`src/rtl/pc_seq_ctrl_if.sv`:
```
// ID-stage control-transfer bundle between decode and the PC sequencer.
// slave = sequencer side, master = decode/driver side.
interface pc_seq_ctrl_if;
    logic        STALL_ID;
    logic        VALID_ID;
    logic        BRANCH_ID;
    logic        CALL_ID;
    logic        JMPL_ID;
    logic        COND_ID;
    logic        BA_ID;
    logic        ANNUL_ID;
    logic [31:0] TAG_IN;
    logic [31:0] JMPL_TARGET;
    logic        BI_ID;
    logic        FLUSH_IF;
    logic        REDIRECT;
    logic [31:0] PC;
    logic [31:0] NPC;
    logic [1:0]  STATE;
    logic        DCTI_ERR;
    logic        MISALIGN;

    modport slave (
        input  STALL_ID, VALID_ID, BRANCH_ID, CALL_ID, JMPL_ID,
               COND_ID, BA_ID, ANNUL_ID, TAG_IN, JMPL_TARGET,
        output BI_ID, FLUSH_IF, REDIRECT, PC, NPC, STATE, DCTI_ERR, MISALIGN
    );

    modport master (
        output STALL_ID, VALID_ID, BRANCH_ID, CALL_ID, JMPL_ID,
               COND_ID, BA_ID, ANNUL_ID, TAG_IN, JMPL_TARGET,
        input  BI_ID, FLUSH_IF, REDIRECT, PC, NPC, STATE, DCTI_ERR, MISALIGN
    );
endinterface

```
`src/rtl/pc_seq_ctrl.sv`:
```
// PC/nPC sequencer with delayed-branch control: redirects fetch on taken
// Bicc/CALL/JMPL, annuls delay slots, suppresses CTIs sitting in a slot.
module pc_seq_ctrl #(
    parameter logic [31:0] RESET_PC  = 32'h0000_0000,
    parameter logic [31:0] RESET_NPC = 32'h0000_0004
) (
    input  logic         CLK,
    input  logic         RST_N,
    pc_seq_ctrl_if.slave bus
);
    localparam logic [1:0] ST_SEQ   = 2'd0;
    localparam logic [1:0] ST_DELAY = 2'd1;
    localparam logic [1:0] ST_ANNUL = 2'd2;

    logic [31:0] r_pc;
    logic [31:0] r_npc;
    logic [1:0]  r_state;
    logic [1:0]  w_state_nxt;

    logic        w_en;
    logic        w_bi;
    logic        w_call;
    logic        w_jmpl;
    logic        w_taken;
    logic        w_flush;
    logic        w_cti;
    logic [31:0] w_target;

    // RST_N gates every pulse so nothing leaks out while reset is held.
    assign w_en    = RST_N & bus.VALID_ID & (r_state == ST_SEQ) & ~bus.STALL_ID;
    assign w_bi    = w_en & bus.BRANCH_ID & bus.COND_ID;
    assign w_call  = w_en & bus.CALL_ID;
    assign w_jmpl  = w_en & bus.JMPL_ID;
    assign w_taken = w_bi | w_call | w_jmpl;
    assign w_flush = w_en & bus.BRANCH_ID & bus.ANNUL_ID & (~bus.COND_ID | bus.BA_ID);
    assign w_cti   = w_en & (bus.BRANCH_ID | bus.CALL_ID | bus.JMPL_ID);

    // JMPL targets are word-aligned by force; misalignment is only flagged.
    assign w_target = (w_bi | w_call) ? bus.TAG_IN : {bus.JMPL_TARGET[31:2], 2'b00};

    always_comb begin
        w_state_nxt = ST_SEQ;
        if (r_state == ST_SEQ) begin
            if (w_flush)
                w_state_nxt = ST_ANNUL;
            else if (w_cti)
                w_state_nxt = ST_DELAY;
        end
    end

    always_ff @(posedge CLK or negedge RST_N) begin
        if (!RST_N) begin
            r_pc    <= RESET_PC;
            r_npc   <= RESET_NPC;
            r_state <= ST_SEQ;
        end else if (!bus.STALL_ID) begin
            r_state <= w_state_nxt;
            if (w_taken) begin
                r_pc  <= w_target;
                r_npc <= w_target + 32'd4;
            end else begin
                r_pc  <= r_npc;
                r_npc <= r_npc + 32'd4;
            end
        end
    end

    assign bus.BI_ID    = w_bi;
    assign bus.FLUSH_IF = w_flush;
    assign bus.REDIRECT = w_taken;
    assign bus.PC       = r_pc;
    assign bus.NPC      = r_npc;
    assign bus.STATE    = r_state;
    assign bus.MISALIGN = w_jmpl & (bus.JMPL_TARGET[1:0] != 2'b00);
    assign bus.DCTI_ERR = RST_N & (r_state == ST_DELAY) & bus.VALID_ID & ~bus.STALL_ID
                        & (bus.BRANCH_ID | bus.CALL_ID | bus.JMPL_ID);
endmodule

```
`src/flat_wrapper.sv`:
```
// flat-port wrapper written by rule: the top's interface ports become plain ports
module pc_seq_ctrl_flat 
#(
    parameter logic [31:0] RESET_PC  = 32'h0000_0000,
    parameter logic [31:0] RESET_NPC = 32'h0000_0004
)
  (CLK, RST_N, bus_STALL_ID, bus_VALID_ID, bus_BRANCH_ID, bus_CALL_ID, bus_JMPL_ID, bus_COND_ID, bus_BA_ID, bus_ANNUL_ID, bus_TAG_IN, bus_JMPL_TARGET, bus_BI_ID, bus_FLUSH_IF, bus_REDIRECT, bus_PC, bus_NPC, bus_STATE, bus_DCTI_ERR, bus_MISALIGN);
  pc_seq_ctrl_if bus_i ();
  input  logic CLK;
  input  logic RST_N;
  input wire logic [$bits(bus_i.STALL_ID)-1:0] bus_STALL_ID;
  input wire logic [$bits(bus_i.VALID_ID)-1:0] bus_VALID_ID;
  input wire logic [$bits(bus_i.BRANCH_ID)-1:0] bus_BRANCH_ID;
  input wire logic [$bits(bus_i.CALL_ID)-1:0] bus_CALL_ID;
  input wire logic [$bits(bus_i.JMPL_ID)-1:0] bus_JMPL_ID;
  input wire logic [$bits(bus_i.COND_ID)-1:0] bus_COND_ID;
  input wire logic [$bits(bus_i.BA_ID)-1:0] bus_BA_ID;
  input wire logic [$bits(bus_i.ANNUL_ID)-1:0] bus_ANNUL_ID;
  input wire logic [$bits(bus_i.TAG_IN)-1:0] bus_TAG_IN;
  input wire logic [$bits(bus_i.JMPL_TARGET)-1:0] bus_JMPL_TARGET;
  output wire logic [$bits(bus_i.BI_ID)-1:0] bus_BI_ID;
  output wire logic [$bits(bus_i.FLUSH_IF)-1:0] bus_FLUSH_IF;
  output wire logic [$bits(bus_i.REDIRECT)-1:0] bus_REDIRECT;
  output wire logic [$bits(bus_i.PC)-1:0] bus_PC;
  output wire logic [$bits(bus_i.NPC)-1:0] bus_NPC;
  output wire logic [$bits(bus_i.STATE)-1:0] bus_STATE;
  output wire logic [$bits(bus_i.DCTI_ERR)-1:0] bus_DCTI_ERR;
  output wire logic [$bits(bus_i.MISALIGN)-1:0] bus_MISALIGN;
  assign bus_i.STALL_ID = bus_STALL_ID;
  assign bus_i.VALID_ID = bus_VALID_ID;
  assign bus_i.BRANCH_ID = bus_BRANCH_ID;
  assign bus_i.CALL_ID = bus_CALL_ID;
  assign bus_i.JMPL_ID = bus_JMPL_ID;
  assign bus_i.COND_ID = bus_COND_ID;
  assign bus_i.BA_ID = bus_BA_ID;
  assign bus_i.ANNUL_ID = bus_ANNUL_ID;
  assign bus_i.TAG_IN = bus_TAG_IN;
  assign bus_i.JMPL_TARGET = bus_JMPL_TARGET;
  assign bus_BI_ID = bus_i.BI_ID;
  assign bus_FLUSH_IF = bus_i.FLUSH_IF;
  assign bus_REDIRECT = bus_i.REDIRECT;
  assign bus_PC = bus_i.PC;
  assign bus_NPC = bus_i.NPC;
  assign bus_STATE = bus_i.STATE;
  assign bus_DCTI_ERR = bus_i.DCTI_ERR;
  assign bus_MISALIGN = bus_i.MISALIGN;
  pc_seq_ctrl #(.RESET_PC(RESET_PC), .RESET_NPC(RESET_NPC)) u_core (.CLK(CLK), .RST_N(RST_N), .bus(bus_i));
endmodule
```
`config.mk`:
```
export PLATFORM = asap7
export DESIGN_NAME = pc_seq_ctrl_flat
export DESIGN_NICKNAME = d
export VERILOG_FILES = /design/src/rtl/pc_seq_ctrl_if.sv /design/src/rtl/pc_seq_ctrl.sv /design/src/flat_wrapper.sv
export SDC_FILE = /design/constraint.sdc
export NUM_CORES = 1
export LEC_CHECK = 0
export BUFFER_PORTS_ARGS = -buffer_cell BUFx2_ASAP7_75t_R
export CORE_UTILIZATION = 54
export CORNER = BC
export CTS_CLUSTER_SIZE = 30
export DETAILED_ROUTE_END_ITERATION = 16
export GPL_TIMING_DRIVEN = 0
export HOLD_SLACK_MARGIN = 3.0
export PLACE_DENSITY = 0.83
export SETUP_SLACK_MARGIN = 15.0
export SLEW_MARGIN = 20
export SYNTH_ARGS = -nofsm -noshare
export SYNTH_HDL_FRONTEND = slang
export SYNTH_SLANG_ARGS = --single-unit
export TNS_END_PERCENT = 10
```
`constraint.sdc`:
```
# times in ps, capacitances in fF
create_clock -name CLK -period 380 [get_ports CLK]
set_input_delay 19 -clock CLK [delete_from_list [all_inputs] [get_ports CLK]]
set_output_delay 19 -clock CLK [all_outputs]
set_load 0.5 [all_outputs]
```
After elaboration in Yosys (flattened, before gate mapping)
Index checks and enable logic that the tools add are counted.
{"block": "word_totals", "ff_bits": 66, "latchBits": 0, "ram_bits": 0, "mem_bits_ro": 0, "input_bits": 74, "output_inout_bits": 71, "elab_cells": 36, "n_memories": 0}
{"block": "op_classes", "n_addsub": 2, "multipliers": 0, "div_mod_pow": 0, "n_lt_le_gt_ge": 0, "eq_ne": 1, "shift": 0, "mux": 6, "bitwise_logic": 22, "reduce_logical": 2}
{"operator": "32-bit 2-to-1 mux", "n": 3}
{"operator": "32-bit by 3-bit adder with 32-bit output, second input constant", "n": 2}
{"operator": "1-bit AND", "n": 15}
{"operator": "1-bit OR", "n": 5}
{"operator": "2-bit 2-to-1 mux", "n": 2}
{"operator": "2-bit by 1-bit == test with 1-bit output, second input constant", "n": 1}
{"operator": "2-bit logical NOT", "n": 1}
{"operator": "1-bit inverter", "n": 2}
{"operator": "2-bit nonzero test", "n": 1}
{"operator": "1-bit 2-to-1 mux", "n": 1}

Logic depth before layout (Yosys ltp)
Gate-level depths: netlist of the first run.
{"block": "depth", "word_depth": 9, "ltp_mapped": 12, "ltp_nobuf": 9}

Worst setup path after synthesis of the first run
No wires, ideal clock.
{"block": "synth_timing", "kind": "register -> register", "start": "reg u_core.r_state[1], in the netlist u_core.bus.STATE[1]", "end": "reg u_core.r_npc[31], in the netlist u_core.bus.NPC[31]", "setup_ps": 15.3, "t_arrival_ps": 272.1, "required_ps": 364.7, "setup_slack_ps": 92.6, "path_stages_with_launch": 12, "n_path_buf": 3, "period_less_slack_ps": 287.4, "path_cell_list": "DFFASRHQNx1 > NAND3x2 > BUFx6f > OR4x1 > BUFx6f > BUFx12f > OA31x2 > NAND2x2 > AND3x4 > AND4x2 > AND4x2 > XNOR2x1"}
{"block": "synth_between", "elab_chain_cells": 9, "word_cells_on_any_way": 12, "classes_between": "add/sub (1); mux (2); bitwise (8); reduce/logical (1)"}
{"element": "start, declared", "line": "pc_seq_ctrl.sv:17", "rtl": "logic [1:0] r_state;"}
{"element": "start signal, assigned", "line": "pc_seq_ctrl.sv:57", "rtl": "r_state <= w_state_nxt;"}
{"element": "2-bit logical NOT *", "line": "pc_seq_ctrl.sv:30", "rtl": "assign w_en = RST_N & bus.VALID_ID & (r_state == ST_SEQ) & ~bus.STALL_ID;"}
{"element": "1-bit AND * (2 in a row)", "line": "pc_seq_ctrl.sv:30"}
{"element": "1-bit AND (2 in a row)", "line": "pc_seq_ctrl.sv:31", "rtl": "assign w_bi = w_en & bus.BRANCH_ID & bus.COND_ID;"}
{"element": "1-bit OR", "line": "pc_seq_ctrl.sv:34, pc_seq_ctrl.sv:39"}
{"element": "32-bit 2-to-1 mux", "line": "pc_seq_ctrl.sv:39", "rtl": "assign w_target = (w_bi | w_call) ? bus.TAG_IN : {bus.JMPL_TARGET[31:2], 2'b00};"}
{"element": "32-bit by 3-bit adder with 32-bit output", "line": "pc_seq_ctrl.sv:60", "rtl": "r_npc <= w_target + 32'd4;"}
{"element": "32-bit 2-to-1 mux *", "line": "pc_seq_ctrl.sv:58", "rtl": "if (w_taken) begin"}
{"element": "end signal, assigned", "line": "pc_seq_ctrl.sv:60"}
{"element": "end signal, assigned", "line": "pc_seq_ctrl.sv:63", "rtl": "r_npc <= r_npc + 32'd4;"}
{"element": "end, declared", "line": "pc_seq_ctrl.sv:16", "rtl": "logic [31:0] r_npc;"}
Mark *: on every way between the ends. The rest lies on a longest branch, timed or not.
A chain may end at the register's enable or synchronous reset.

Worst setup path in the final report of the first run
Same ends and word-level chain as after synthesis.

==> flow_summary_export.csv, run 1 <==
group,metric,value,unit
final_layout,area.sequential,25.02,um^2
global_routing,grt_max_degree,70,
cts,htreeDepth,3,
critical_path,crit_chain,"AND3x4, AND4x2, BUFx4f, OA211x2, AO21x2, OA211x2, AND4x2, AND4x2, XNOR2x1",
hold_path,hold_path_class,"in2async",
timing,setup_violations,0,
floorplanning,io_pins,145,
final_layout,layout_commonest_cell,"BUFx2",
global_routing,grt_util_all_layers,12.85,%
timing,drv_slew,0,
detailed_routing,wirelength,1.795,mm
logic_synthesis,synth-seq-area-share,38.09,%
detailed_routing,wire_per_inst,2.208,um
place,dp_hpwl,1.395,mm
place,placed_cell_area,81.28,um^2
logic_synthesis,yosysUniqueCellTypes,44,
critical_path,worstSetupEndpointType,"register",
floorplanning,initial_core_util,55.48,%
floorplanning,die_h,13.03,um
place,pre_cts_slack,-15.09,ps
critical_path,start_kind,"register",
timing,worst_pin_slew,49.50,ps
global_routing,grt_pass1_wl,2.686,mm
timing,fin_skew,3.870,ps
critical_path,cp_max_fo,10,
global_routing,use_m3,24.79,%
flow_run,maxCapViolations,0,
detailed_routing,ant_nets,0,
cts,clock_sinks,66,
timing,final.min_clock_period,313.7,ps
timing,slew_headroom,84.53,%
global_routing,use_m2,27.79,%
critical_path,cpPeakStageDelay,61,ps
cts,clk_latency,48,ps
logic_synthesis,synthesis.instances,496,
logic_synthesis,synthesis.area,65.68,um^2
status,outcome,"finished clean",
floorplanning,die-width,13.03,um
final_layout,diodes,0,
final_layout,drive_gt1_share,42.56,%
place,numPortBuffers,143,
cts,cts.reportedPaths.clkPinSlew,17,ps
critical_path,cp_top_family,"simple AND/OR/NAND/NOR gates",
critical_path,worstPathArrival,347,ps
critical_path,crit_buf_inv,1,
critical_path,path_class,"reg2reg",
timing,hold_violations,0,
critical_path,cp_slowest_cell,"DFFASRHQNx1",
cts,cts_root_buf,"BUFx4",
final_layout,fill_cells,630,
timing,rsz0062_at_grt,"no",
place,gp_congestion,0.6132,
power,ir_worst_vdd,6.082,mV
timing,timing.final.ws_setup,66.32,ps
power,total_power,1.016,mW
final_layout,mostFrequentLayoutCells,"175 x BUFx2, 80 x INVx1, 66 x DFFASRHQNx1, 66 x TIEHIx1, 52 x AO21x1",
detailed_routing,vias,5785,
final_layout,design_area,84.74,um^2
logic_synthesis,synth_seq_cells,66,
global_routing,grt_busiest_layer,"M2",
logic_synthesis,yosysWarnings,1,
logic_synthesis,avgSynthCellArea,0.1324,um^2
detailed_routing,dr.pass1.iters,4,
timing,period_share,82.55,%
final_layout,multi_input_area,33.80,um^2
timing,fmax,3188,MHz
power,p_leak,45.09,nW
floorplanning,num_rows,40,
detailed_routing,routed_via_density,7.116,
critical_path,crit_top_cell,"AND4x2",
cts,cts_tree,"built",
critical_path,required,413,ps
global_routing,grt_overflow,0,
cts,cts_buffers,9,
final_layout,layout.nets,802,
floorplanning,die-area,169.7,um^2
global_routing,grt_pass1_vias,5401,
global_routing,grtUsagem4,5.217,%
final_layout,final_core_util,71.58,%
detailed_routing,drt_iter0_drc,156,
timing,tns,0,ps
floorplanning,core_area,118.4,um^2
detailed_routing,route.detailed.drc,0,
power,power_density,11990,nW/um^2
final_layout,area_growth,29.01,%
cts,ctsLongestPathBuffers,2,
final cells by class:
type	instances	area share (%)
Sequential cell	66	29.53
Buffer	33	3.854
Tie cell	66	3.407
Tap cell	80	2.753
Inverter	81	4.198
Multi-Input combinational cell	315	39.88
Timing Repair Buffer	156	14.01
Clock buffer	16	2.374
cell families (layout without fill, tap and decap cells):
group	Yosys count	count (layout)	synth area share (%)
compound gates	126	126	21.20
xor+xnor	19	19	4.750
buf+inv	114	286	10.39
flops	66	66	38.09
other cells	1	66	0.06659
simple gates	170	170	25.50
where the power goes:
part | internal (mW) | total (mW) | switching, mW
Sequential | 0.313 | 0.343 | 0.0302
Clock | 0.131 | 0.224 | 0.0934
Combinational | 0.239 | 0.449 | 0.210
worst min-delay path, stage by stage:
cell and delay (ps):
BUFx2 10, BUFx2 22, BUFx16f 21
sequential cells by signal (all words and copies together), names as in the netlist:
register and flops:
u_core.bus.NPC 32, u_core.bus.PC 32, u_core.bus.STATE 2
stage by stage:
step | hold WS (ps) | cells
5_1_grt | 3.127 | 813
3_3_place_gp | 36.18 | 784
2_1_floorplan | -6.792 | 561
4_1_cts | 3.577 | 809
6_report | 4.106 | 813
3_5_place_dp | 37.59 | 784
layer usage:
metal	share of wire, %	up-vias	routed length, um
M6	0.056	0	1
M7	0	-	0
M3	47	548	841
M2	31	3028	565
M5	6.1	2	110
M4	15	104	276
M1	-	2103	-
cells in the mapped netlist (all sizes together):
cell	count	area share, %
INV	81	5.4
DFFASRHQN	66	38
AO21	55	7.4
AND2	46	6.2
BUF	33	5.0
AND3	32	5.0
NAND2	26	3.6
AO221	18	4.0
NOR2	15	2.0
AND4	14	2.3
AND5	14	2.5
AOI21	13	2.3
OA211	13	2.3
OA21	11	1.7
XNOR2	10	2.5
OR5	9	1.6
XOR2	9	2.2
OR3	8	1.1
AO32	5	0.89
OAI21	4	0.71
AOI221	2	0.62
AOI22	2	0.44
NAND3	2	0.69
OR2	2	0.27
OR4	2	0.33
AO222	1	0.27
OA22	1	0.22
OA31	1	0.33
TIEHI	1	0.067
worst paths after layout:
path	start	slack [ps]	endpoint	cells after the start
max	u_core.bus.STATE[1]	66	u_core.bus.NPC[31]	9
min	RST_N	4	u_core.bus.PC[1]	3
max reg2reg	u_core.bus.STATE[1]	66	u_core.bus.NPC[31]	9
min reg2reg	u_core.bus.PC[2]	40	u_core.bus.PC[2]	1
max in group asynchronous	RST_N	343	u_core.bus.NPC[2]	3
min in group CLK	bus_TAG_IN[7]	4	u_core.bus.PC[7]	3
repair_timing:
action | CTS | global route
setup buffers | 0 | 0
endpoints found under the hold margin | 9 | 9
resized for setup | 0 | 0
hold buffers | 9 | 2
No activity file was read; power rests on OpenSTA's default activity.
==> run 2, diff against run 1 <==
CORE_UTILIZATION = 49   (was 54)
PLACE_DENSITY = 0.79   (was 0.83)
clock period = 280 ps   (was 380 ps; I/O delays follow)
==> flow_summary_export.csv, run 2 (synthesized netlist as in run 1, its figures left out) <==
group,metric,value,unit
status,outcome,"finished, violations left",
status,failed_checks,"setup timing",
detailed_routing,wl_m3,867,um
place,gp_congestion,0.5914,
power,power_density,16080,nW/um^2
final_layout,fill_cells,704,
final_layout,mostFrequentLayoutCells,"184 x BUFx2, 80 x INVx1, 66 x DFFASRHQNx1, 66 x TIEHIx1, 51 x AO21x1",
hold_path,hold_path_class,"in2reg",
global_routing,grt_pass1_vias,5569,
floorplanning,io_pins,145,
cts,cts.reportedPaths.clkPinSlew,16,ps
global_routing,grt_overflow,0,
floorplanning,num_rows,42,
detailed_routing,wl_m2,573,um
timing,fmax,3375,MHz
critical_path,crit_top_cell,"BUFx3",
floorplanning,core_area,130.4,um^2
place,dp_hpwl,1.406,mm
power,sw_frac_of_total,32.42,%
critical_path,start_kind,"register",
floorplanning,initial_core_util,50.36,%
floorplanning,die-width,13.58,um
global_routing,grt_pass1_wl,2.799,mm
power,ir_worst_vdd,5.276,mV
detailed_routing,routed_via_density,6.966,
critical_path,cp_slowest_cell,"DFFASRHQNx1",
final_layout,area_growth,35.05,%
power,p_leak,48.87,nW
final_layout,diodes,0,
power,power_switching,0.4625,mW
critical_path,cpPeakStageDelay,58,ps
critical_path,path_class,"reg2reg",
power,total_power,1.427,mW
cts,cts_buffers,9,
detailed_routing,wirelength,1.880,mm
cts,clock_sinks,66,
timing,holdWs,4.656,ps
critical_path,required,313,ps
timing,worst_pin_slew,154.3,ps
critical_path,cp_max_fo,10,
timing,rsz0062_at_grt,"yes",
power,internal_power,0.9641,mW
detailed_routing,ant_nets,0,
timing,timing.final.ws_setup,-16.28,ps
critical_path,crit_chain,"NAND3x2, BUFx6f, OR4x1, BUFx3, BUFx3, AO32x1, OA21x2, AND4x1, AND3x4, BUFx12f, NAND2x1, XNOR2x1",
final_layout,layout_commonest_cell,"BUFx2",
timing,drv_slew,0,
power,seqPwrFrac,32.7,%
timing,hold_violations,0,
final_layout,drive_gt1_share,46.63,%
detailed_routing,route.detailed.drc,0,
flow_run,maxCapViolations,0,
place,pre_cts_slack,-111.5,ps
detailed_routing,drt_iter0_drc,147,
cts,clk_latency,47,ps
power,pwr-share-comb,45.6,%
detailed_routing,dr.pass1.iters,6,
timing,period_share,105.8,%
final_layout,layout.nets,842,
timing,final.min_clock_period,296.3,ps
power,clkPwrFrac,21.7,%
timing,slew_headroom,51.77,%
global_routing,grt_max_degree,48,
timing,fin_skew,2.667,ps
detailed_routing,wire_per_inst,2.196,um
floorplanning,die-area,184.3,um^2
place,numPortBuffers,143,
timing,setup_violations,18,
critical_path,worstSetupEndpointType,"register",
cts,htreeDepth,3,
floorplanning,die_h,13.58,um
critical_path,worstPathArrival,329,ps
cts,cts_root_buf,"BUFx4",
cts,cts_tree,"built",
detailed_routing,vias,5963,
cts,ctsLongestPathBuffers,2,
detailed_routing,m4_length,319,um
global_routing,grt_util_all_layers,12.45,%
==> run 2: cell types whose count changed in the layout (fill, tap and decap cells not counted), moves of 2 or more <==
| cell | previous run | this run |
|---|---|---|
| BUFx6f | 6 | 10 |
| AO221x1 | 18 | 16 |
| AND3x4 | 4 | 7 |
| BUFx3 | 4 | 29 |
| BUFx2 | 175 | 184 |
| BUFx16f | 2 | 0 |
| AND3x1 | 27 | 24 |
| AO221x2 | 0 | 2 |
==> run 2: stage by stage <==
step / area [um^2] / util, % / TNS (ps) / cells
floorplan: 68.67 / - / -19.72 / 561
global placement: 81.55 / 62.52 / -3502 / 788
global route: 88.70 / 68.01 / -304.3 / 856
CTS: 87.16 / 66.82 / -139.0 / 842
detailed placement: 81.55 / 62.52 / -3563 / 788
finish: 88.70 / 68.01 / -177.4 / 856
==> run 2: worst paths after layout <==
check                                           to                start  depth (start not counted)  slack, ps
min in group asynchronous       u_core.bus.NPC[21]                RST_N                          3          7
max in group asynchronous        u_core.bus.PC[25]                RST_N                          3        223
worst min register to register    u_core.bus.PC[2]     u_core.bus.PC[2]                          1         40
worst max register to register  u_core.bus.NPC[19]  u_core.bus.STATE[0]                         12        -16
worst min-delay path            u_core.bus.NPC[15]       bus_TAG_IN[15]                          4          5
worst max-delay path            u_core.bus.NPC[19]  u_core.bus.STATE[0]                         12        -16
==> run 2: layer usage <==
layer | track usage, % | share of wire (%)
M5 | 5.972 | 6.3
M4 | 4.856 | 17
M3 | 23.75 | 46
M7 | 0 | 0
M6 | 0 | 0
M2 | 26.98 | 30
==> run 2: timing repair <==
item	4_1_cts	5_1_grt
setup endpoints to repair	41	26
hold endpoints to repair	72	1
resized for setup	10	6
cloned	1	1
pin swaps	17	10
hold buffers	23	1
setup buffers	15	12
==> run 2: power by group through the flow <==
stage               Clock, mW  Combinational [mW]  Sequential (mW)
global placement            0               0.593            0.473
global route            0.324               0.679            0.471
CTS                     0.312               0.628            0.467
detailed placement          0               0.598            0.475
finish                  0.309               0.651            0.466
floorplan                   0               0.415            0.468
==> run 2: critical path: cells and delay by family (launching register included) <==
family	cells	cell delay, ps
AOI/OAI and AO/OA	2	38
xor gates and xnor gates	1	17
buffers and inverters	4	71
DFF	1	58
and+or+nand+nor	5	94
==> run 2: area by class of cell <==
class | instances | area (um^2) | area share, %
buffer | 33 | 3.455 | 3.895
clock buffer | 15 | 2.041 | 2.301
inverter | 81 | 3.558 | 4.011
multi-input combinational | 315 | 34.32 | 38.69
sequential | 66 | 25.02 | 28.21
tap | 84 | 2.449 | 2.761
tie | 66 | 2.887 | 3.254
timing repair buffer | 196 | 14.97 | 16.88
==> run 3, diff against run 2 <==
CAP_MARGIN = 20   (was not set)
CTS_BUF_LIST = BUFx16f_ASAP7_75t_R   (was not set)
==> flow_summary_export.csv, run 3 (synthesized netlist as in run 1, its figures left out) <==
group,metric,value,unit
timing,period_share,106.4,%
power,power_density,17720,nW/um^2
timing,worst_pin_slew,158.3,ps
place,gp_congestion,0.5914,
cts,ctsLongestPathBuffers,2,
cts,clk_latency,37,ps
power,pwr-share-comb,40.5,%
power,seqPwrFrac,30.2,%
status,outcome,"finished, violations left",
final_layout,mostFrequentLayoutCells,"163 x BUFx2, 81 x INVx1, 66 x DFFASRHQNx1, 66 x TIEHIx1, 51 x AO21x1",
global_routing,grt_util_all_layers,12.28,%
place,numPortBuffers,143,
flow_run,maxCapViolations,0,
timing,timing.final.ws_setup,-18.02,ps
hold_path,hold_path_class,"in2async",
detailed_routing,ant_nets,0,
critical_path,path_class,"reg2reg",
cts,cts_buffers,9,
detailed_routing,dr.pass1.iters,4,
global_routing,grt_pass1_wl,2.771,mm
timing,setup_violations,18,
status,failed_checks,"setup timing",
global_routing,grt_max_degree,49,
floorplanning,num_rows,42,
timing,rsz0062_at_grt,"yes",
power,sw_frac_of_total,31.59,%
power,ir_worst_vdd,6.562,mV
power,clkPwrFrac,29.3,%
final_layout,drive_gt1_share,44.52,%
power,p_leak,48.92,nW
cts,cts.reportedPaths.clkPinSlew,9,ps
timing,hold_violations,0,
detailed_routing,wire_per_inst,2.226,um
global_routing,grt_overflow,0,
critical_path,start_kind,"register",
final_layout,final_core_util,67.38,%
timing,drv_slew,0,
final_layout,area.sequential,25.02,um^2
detailed_routing,wirelength,1.852,mm
critical_path,r2r_slack,-18,ps
floorplanning,die-width,13.58,um
critical_path,required,302,ps
floorplanning,die_h,13.58,um
final_layout,diodes,0,
floorplanning,die-area,184.3,um^2
detailed_routing,drt_iter0_drc,136,
timing,holdWs,4.484,ps
final_layout,layout.nets,818,
detailed_routing,vias,5880,
power,internal_power,1.065,mW
cts,cts_tree,"built",
cts,clock_sinks,66,
detailed_routing,route.detailed.drc,0,
timing,fin_skew,2.853,ps
final_layout,multi_input_area,34.25,um^2
critical_path,worstPathArrival,320,ps
final_layout,layout_commonest_cell,"BUFx2",
floorplanning,core_area,130.4,um^2
power,power_switching,0.4918,mW
timing,final.min_clock_period,298.0,ps
cts,cts_root_buf,"BUFx16f",
floorplanning,io_pins,145,
detailed_routing,routed_via_density,7.067,
place,dp_hpwl,1.406,mm
final_layout,area_growth,33.81,%
global_routing,grt_pass1_vias,5519,
place,pre_cts_slack,-111.5,ps
timing,slew_headroom,50.52,%
power,total_power,1.557,mW
floorplanning,initial_core_util,50.36,%
cts,htreeDepth,3,
timing,fmax,3355,MHz
critical_path,cp_max_fo,7,
final_layout,fill_cells,705,
critical_path,worstSetupEndpointType,"register",
## run 3: final timing paths
path	endpoint	startpoint	depth (start not counted)
setup reg to reg	u_core.bus.NPC[31]	u_core.bus.STATE[0]	9
hold reg to reg	u_core.bus.PC[2]	u_core.bus.PC[2]	1
max in group asynchronous	u_core.bus.PC[25]	RST_N	2
min in group CLK	u_core.bus.NPC[0]	bus_TAG_IN[0]	3
setup / recovery	u_core.bus.NPC[31]	u_core.bus.STATE[0]	9
hold / removal	u_core.bus.PC[26]	RST_N	2
## run 3: metal layers
metal  GRT usage [%]  up-vias  wire length, um
M7                 0        -                0
M6                 0        0                0
M5             5.949        0              121
M4             4.812      114              334
M3             23.48      603              843
M2             26.50     3030              552
M1                 -     2133                -
## run 3: metrics by stage
step                std cells  setup TNS, ps  cell area (um^2)
global route              832         -334.1             87.89
floorplan                 561         -19.72             68.67
global placement          788          -3502             81.55
CTS                       820         -150.2             86.69
detailed placement        788          -3563             81.55
finish                    832         -213.7             87.89
## run 3: layout make-up
cell class | count | share of cell area (%)
multi-input combinational | 315 | 38.97
tap | 84 | 2.787
inverter | 81 | 4.048
sequential | 66 | 28.47
buffer | 33 | 3.898
clock inverter | 6 | 0.3816
clock buffer | 9 | 3.285
timing repair buffer | 172 | 14.88
tie | 66 | 3.285
## run 3: timing repair
action	in CTS	in global routing
hold buffers	4	0
cloned	1	1
setup buffers	12	11
gates resized for setup	10	2
hold endpoints to repair	49	0
endpoints found under the setup margin	54	26
pin swaps	17	7
## run 3: worst max-delay path, cell delays in order, from the launching register on
cell and delay, ps:
DFFASRHQNx1 56, AND3x4 27, AND4x2 38, AND3x1 21, AO221x1 15, BUFx3 17
AND4x1 28, AND3x4 28, AND4x2 31, XNOR2x1 17
## run 3: power groups by stage
stage	Clock (mW)	Sequential, mW	Combinational, mW
global route	0.473	0.474	0.658
detailed placement	0	0.475	0.598
finish	0.457	0.470	0.631
floorplan	0	0.468	0.415
global placement	0	0.473	0.593
CTS	0.459	0.470	0.614
